==> src/rtl/dist_line_copier.sv <==
// Line-copy engine: streams 256-bit lines from a source to a destination
// region through the data-memory read/write port, paced by mem_stall.
module dist_line_copier #(
  parameter int LINE_BYTES = 32,
  parameter int CNT_W      = 8,
  parameter int TIMEOUT    = 255
) (
  input  logic             clk,
  input  logic             rst_n,
  input  logic             start,
  input  logic [31:0]      src_addr,
  input  logic [31:0]      dst_addr,
  input  logic [CNT_W-1:0] line_count,
  output logic             busy,
  output logic             done,
  output logic             err,
  output logic [31:0]      mem_addr,
  output logic             mem_dread,
  output logic             mem_dwrite,
  output logic [255:0]     mem_wline,
  input  logic [255:0]     mem_rline,
  input  logic             mem_stall
);

  localparam int TW = $clog2(TIMEOUT + 1);

  typedef enum logic [2:0] {
    IDLE,
    RD_REQ,
    RD_WAIT,
    WR_REQ,
    WR_WAIT,
    FIN
  } state_t;

  state_t             state, state_nx;
  logic [31:0]        src_cur, dst_cur;
  logic [CNT_W-1:0]   remaining;
  logic [255:0]       line_q;
  logic               seen;
  logic [TW-1:0]      wcnt;
  logic               err_q;
  logic               in_wait;
  logic               wait_exit;
  logic               wait_tmo;
  logic               accept;

  assign accept    = (state == IDLE) && start;
  assign in_wait   = (state == RD_WAIT) || (state == WR_WAIT);
  assign wait_exit = in_wait && seen && !mem_stall;
  // Give up once the memory has stalled us for TIMEOUT wait cycles.
  assign wait_tmo  = in_wait && !wait_exit
                     && (wcnt == TW'(TIMEOUT - 1));

  always_ff @(posedge clk or negedge rst_n) begin
    if (!rst_n) state <= IDLE;
    else        state <= state_nx;
  end

  always_comb begin
    state_nx = state;
    unique case (state)
      IDLE: begin
        if (start)
          state_nx = (line_count == '0) ? FIN : RD_REQ;
      end
      RD_REQ: state_nx = RD_WAIT;
      RD_WAIT: begin
        if (wait_exit)     state_nx = WR_REQ;
        else if (wait_tmo) state_nx = FIN;
      end
      WR_REQ: state_nx = WR_WAIT;
      WR_WAIT: begin
        if (wait_exit)
          state_nx = (remaining == CNT_W'(1)) ? FIN : RD_REQ;
        else if (wait_tmo)
          state_nx = FIN;
      end
      FIN:     state_nx = IDLE;
      default: state_nx = IDLE;
    endcase
  end

  always_comb begin
    busy       = 1'b0;
    done       = 1'b0;
    mem_dread  = 1'b0;
    mem_dwrite = 1'b0;
    mem_addr   = '0;
    unique case (state)
      IDLE: ;
      RD_REQ: begin
        busy      = 1'b1;
        mem_dread = 1'b1;
        mem_addr  = src_cur;
      end
      RD_WAIT: busy = 1'b1;
      WR_REQ: begin
        busy       = 1'b1;
        mem_dwrite = 1'b1;
        mem_addr   = dst_cur;
      end
      WR_WAIT: busy = 1'b1;
      FIN:     done = 1'b1;
      default: ;
    endcase
  end

  assign mem_wline = line_q;
  assign err       = err_q;

  always_ff @(posedge clk or negedge rst_n) begin
    if (!rst_n) begin
      src_cur   <= '0;
      dst_cur   <= '0;
      remaining <= '0;
      line_q    <= '0;
      seen      <= 1'b0;
      wcnt      <= '0;
      err_q     <= 1'b0;
    end else begin
      if (accept) begin
        src_cur   <= {src_addr[31:5], 5'b0};
        dst_cur   <= {dst_addr[31:5], 5'b0};
        remaining <= line_count;
        err_q     <= 1'b0;
      end
      if ((state == RD_REQ) || (state == WR_REQ)) begin
        seen <= 1'b0;
        wcnt <= '0;
      end else if (in_wait) begin
        if (mem_stall) seen <= 1'b1;
        wcnt <= wcnt + TW'(1);
      end
      if ((state == RD_WAIT) && wait_exit)
        line_q <= mem_rline;
      if ((state == WR_WAIT) && wait_exit) begin
        src_cur   <= src_cur + 32'(LINE_BYTES);
        dst_cur   <= dst_cur + 32'(LINE_BYTES);
        remaining <= remaining - CNT_W'(1);
      end
      if (wait_tmo)
        err_q <= 1'b1;
    end
  end

endmodule

==> config.mk <==
export PLATFORM = asap7
export DESIGN_NAME = dist_line_copier
export DESIGN_NICKNAME = d
export VERILOG_FILES = /design/src/rtl/dist_line_copier.sv
export SDC_FILE = /design/constraint.sdc
export NUM_CORES = 1
export LEC_CHECK = 0
export ABC_AREA = 1
export BUFFER_PORTS_ARGS = -buffer_cell BUFx2_ASAP7_75t_R
export CAP_MARGIN = 10
export CORE_MARGIN = 0.5
export CORE_UTILIZATION = 39
export CORNER = WC
export DETAILED_ROUTE_END_ITERATION = 6
export GPL_TIMING_DRIVEN = 1
export PLACE_DENSITY = 0.71
export SYNTH_ARGS = -nofsm -noshare
export SYNTH_HDL_FRONTEND = slang
export SYNTH_SLANG_ARGS = --single-unit
==> constraint.sdc <==
# times in ps, capacitances in fF
create_clock -name clk -period 580 [get_ports clk]
set_input_delay 87 -clock clk [delete_from_list [all_inputs] [get_ports clk]]
set_output_delay 87 -clock clk [all_outputs]
set_load 1 [all_outputs]
* Word level (Yosys, flattened, before mapping)
Index checks and enable logic that the tools add are counted.
** Operators by class
- Equality and inequality tests :: 8
- Reductions and logical operators :: 19
- Add/subtract/negate cells :: 4
- Multiplexer cells :: 25
** Operators with widths (number)
- $mux 32 :: 4
- $add 32x6->32 const B :: 2
- $pmux 32 s2 :: 1
- $mux 8 :: 4
- $mux 3 :: 6
- $pmux 3 s5 :: 1
- $mux 1 :: 9
- $add 8x1->8 const B :: 1
- $eq 8x1->1 const B :: 1
- $eq 8x8->1 const B :: 1
- $logic_not 8->1 :: 1
- $reduce_bool 2->1 :: 4
- $sub 8x1->8 const B :: 1
- $logic_and 1x1->1 :: 7
- $eq 3x2->1 const B :: 2
- $eq 3x3->1 const B :: 2
- $reduce_or 4->1 :: 1
- $eq 3x1->1 const B :: 1
- $logic_not 3->1 :: 1
- $logic_not 1->1 :: 2
- $logic_or 1x1->1 :: 2
- $ne 2x2->1 const B :: 1
- $reduce_and 2->1 :: 1
** Word-level totals
- Input bits :: 332
- Flip-flop bits (word level) :: 341
- Word-level logic and storage cells :: 64
- Output and inout port bits :: 293

* Depth between registers and ports, before layout
- Word-level depth :: 10
- Depth in mapped cells :: 9

* Worst setup path before layout
OpenSTA, ideal clock, no wires.
- Kind :: reg2reg
- Start point :: register state[2]
- End point :: register wcnt[7]
- Data required time :: 543.9 ps
- Arrival time :: 390.4 ps
- Slack :: 153.6 ps
- Stages on the path, launching flop included :: 9
- Buffers on the path :: 0
- Clock period less this slack :: 426.4 ps
- Cells stage by stage :: DFFASRHQNx1 INVx3 AND3x1 INVx1 NAND2x1 AND2x2 NAND2x1 AND2x2 NOR2x1
** On the way
- Longest elaborated chain between the ends :: 3
- Elaborated cells on any way between the ends :: 8
- Those cells by class :: 4 x eq/ne; 1 x mux; 3 x reduce/logical
** RTL lines
- from (decl) :: line 36 : state_t state, state_nx;
- from (signal assigned) :: line 57 : else state <= state_nx;
- $eq 3x1->1, or another cell as far along :: line 128 : if ((state == RD_REQ) || (state == WR_REQ)) begin
- $logic_or 1x1->1, on equally long branches :: line 128, 49
- $mux 8 / $reduce_bool 2->1 (equally long branches)
- to (signal assigned) :: line 133 : wcnt <= wcnt + TW'(1);
- to (decl) :: line 41 : logic [TW-1:0] wcnt;
Parallel ways exist; a longest one is shown, timed or not.
A chain may end at the register's enable or synchronous reset.

* Worst setup path after layout
- Start point :: register state[0]
- End point :: output mem_addr[13]
** On the way
- Longest elaborated chain between the ends :: 2
- Elaborated cells on any way between the ends :: 3
- Those cells by class :: 2 x eq/ne; 1 x mux
** RTL lines
- $eq 3x2->1 / $eq 3x1->1 (equally long branches) :: line 90 : unique case (state)
- $pmux 32 s2 (*) :: line 90
- to (decl) :: line 17 : output logic [31:0] mem_addr,
Every way passes the cells marked *; elsewhere a longest branch is shown, timed or not.

==> metrics.md <==
| Metric | Value |
|---|---|
| Status | `completed` |
| Mapped cell area | `245 sq um` |
| CP arrival | `475 ps` |
| Row count | `92` |
| Initial Util | `0.395` |
| TritonRoute pass-1 iters | `4` |
| Post-layout total power | `0.00289 W` |
| Max cap viols | `0` |
| Largest net degree at the start of global routing | `85` |
| Global-route wire length before repair | `10100 um` |
| Most instantiated cells after synthesis | `349 x NOR2x1, 334 x INVx1, 331 x DFFASRHQNx1, 290 x AO21x1, 103 x NAND2x1` |
| TritonCTS Buffers | `21` |
| Clk_skew | `14.6 ps` |
| Final hold violations | `0` |
| CP endpoint kind | `primary output` |
| Post-synth ARST share | `1.00` |
| Hold WC Path Type | `in -> reg` |
| CTS tree | `done` |
| Placed Cells | `2846` |
| Total global-route track usage | `0.114` |
| P&R area growth vs syn | `38.0%` |
| Final Max Slew Viols | `0` |
| Synth Flop Type | `DFFASRHQNx1` |
| Gate Count Post-Synth | `1774` |
| Post-synthesis sequential area ratio | `0.511` |
| WHS | `8.70 ps` |
| Dominant cell type by area after synthesis | `DFFASRHQNx1` |
| Peak VDD IR | `2.63 mV` |
| TNS Setup | `0 ps` |
| CTS max path bufs | `3` |
| Final setup fails | `0` |
| I/O Buffers | `609` |
| Non-filler cells, final | `3212` |
| Power per Cell Area | `8520 nW/um^2` |
| Detail Route Antenna Nets | `0` |
| Slew headroom | `0.303` |
| Reg2Reg Depth | `7` |
| Critical path origin | `state[0]` |
| Worst EP required | `493 ps` |
| Share of layout cells above drive strength 1 | `0.356` |
| DIE WIDTH | `26.1 um` |
| DPL Wire Length | `5040 um` |
| Slew @ Worst Pin | `223 ps` |
| Crit-path max FO | `24` |
| Final nets | `3346` |
| Achievable clock frequency | `1780 MHz` |
| Reg-to-Reg Start | `seen` |
| Clk Tree Root Cell | `BUFx8` |
| DRT iter0 DRCs | `424` |
| Vias per cell | `6.44` |
| Crit path to | `mem_addr[13]` |
| WL/cell | `2.09 um` |
| GRT overflow | `0` |
| Full die area | `680 sq um` |
| Minimum clock period after layout | `562 ps` |
| Leak | `3120 nW` |
| Cell variety after synth | `36` |
| CP peak stage delay | `116 ps` |
| Synth Area per Inst | `0.138 sq um` |
| Chip Height | `26.1 um` |
| N_diodes | `0` |
| Area share of the largest cell type after synthesis | `0.511` |
| Worst path slowest cell | `DFFASRHQNx1` |
| H-tree levels | `1` |
| Final worst-path cycle share | `0.969` |
| Synth Register Bits | `331` |
| WL final | `6720 um` |
| Yosys warns | `1` |
| Skew-Pair Late Insertion Delay | `135 ps` |
| Top area cells in the synthesized netlist | `DFFASRHQNx1 51%, NOR2x1 12%, AO21x1 10%, INVx1 6.0%, NAND2x1 3.7%` |
| Reg-to-reg slack, setup | `75 ps` |
| CTS Sinks | `331` |
| Crit Path Class | `reg -> out` |
| Most frequent cell after synthesis | `NOR2x1` |
| DR DRC count | `0` |
| Vias | `20.7k` |
| Startpoint types | `flop` |
| Core Footprint | `621 sq um` |
| Clock transition at path regs | `22 ps` |
| Crit-path cells | `INVx2 -> AND3x1 -> BUFx4f -> AO22x1 -> BUFx2` |
| # IOs | `625` |
| GP Congestion | `0.606` |
| Reg-to-reg endpoint | `mem_wline[225]` |
| Worst Hold Launch | `src_addr[25]` |
| Post-layout util | `0.546` |
| Number of global-route vias before repair | `19.0k` |
| Hold depth | `4` |
-- metrics by stage --
step,instance area [sq um],setup WS [ps]
after floorplan,260,154
after global placement,306,93.3
after detailed placement,306,91.2
after CTS,338,-0.265
after global routing,339,-2.08
final,339,17.7
-- cells in the final DEF (no fill, tap or decap), types with 5 or more instances in the layout --
cell type    Yosys  routed
BUFx16f          0      18
NOR2x1         349     349
INVx3            1       6
AND3x1          19      18
NAND2x1        103     102
NAND3x1          7       7
AND2x2          16      16
OAI22x1         11      11
NOR2x2           5       5
OAI21x1         51      51
AO21x1         290     290
OR3x1           13      12
AOI21x1         54      54
DFFASRHQNx1    331     331
XOR2x2          15      15
BUFx5            0       8
TIEHIx1          1     331
BUFx8            0       8
AO22x1          26      26
AOI22x1         20      20
TIELOx1          1       5
OR2x2            9       9
BUFx6f           5      11
BUFx2           50     949
INVx1          334     332
-- timing repair --
action / in CTS / in global routing
hold buffers: 315 / 10
endpoints found under the hold margin: 372 / 10
setup endpoints to repair: 22 / 17
pin swaps: 0 / 1
setup buffers: 1 / 3
resized for setup: 4 / 4
gates cloned: 0 / 0
-- final cells by class --
cell class,count,area (sq um)
tap,184,5.37
fill,2892,282
inverter,339,15.0
tie,336,14.7
sequential,331,125
clock inverter,7,0.671
clock buffer,30,7.76
timing repair buffer,973,72.3
multi-input combinational,1012,97.5
-- worst max-delay path: cells and delay by family (launching register included) --
kind            cells  cell delay, ps
compound gates      1              52
flops               1             116
buf+inv             3             118
simple gates        1              51
-- metal layers --
layer,wire [um],up-vias,track usage
M1,-,7634,-
M2,2160,11000,0.263
M3,3200,1762,0.234
M4,1040,344,0.0349
M5,318,0,0.0273
M6,0,0,0
M7,0,-,0
-- worst min path at each step --
stage	to	slack (ps)
finish	src_cur[25]	9
CTS	src_cur[23]	0.4
global route	mem_wline[223]	0.2
floorplan	dst_cur[10]	59
global placement	wcnt[2]	86
detailed placement	wcnt[2]	87
-- report_power, final --
part           leakage [nW]  internal (W)  switching (W)
Clock                   176      0.000224       0.000190
Sequential              791      0.000928       0.000228
Combinational          2150      0.000673       0.000641
-- sequential cells by signal (all words and copies together), names as in the netlist --
signal	cells
mem_wline	256
dst_cur	27
src_cur	27
remaining	8
wcnt	8
state	3
err	1
seen	1
-- logic make-up (layout without fill, tap and decap cells) --
family                 count (synthesis)  in the layout  share of synthesized area
AND/OR/NAND/NOR                      531            531                      0.194
AO/OA/AOI/OAI                        466            466                      0.193
buffers and inverters                429           1349                     0.0914
flip-flops                           331            331                      0.511
XOR/XNOR                              15             15                    0.00980
other                                  2            336                   0.000356
No activity file was read; power rests on OpenSTA's default activity.
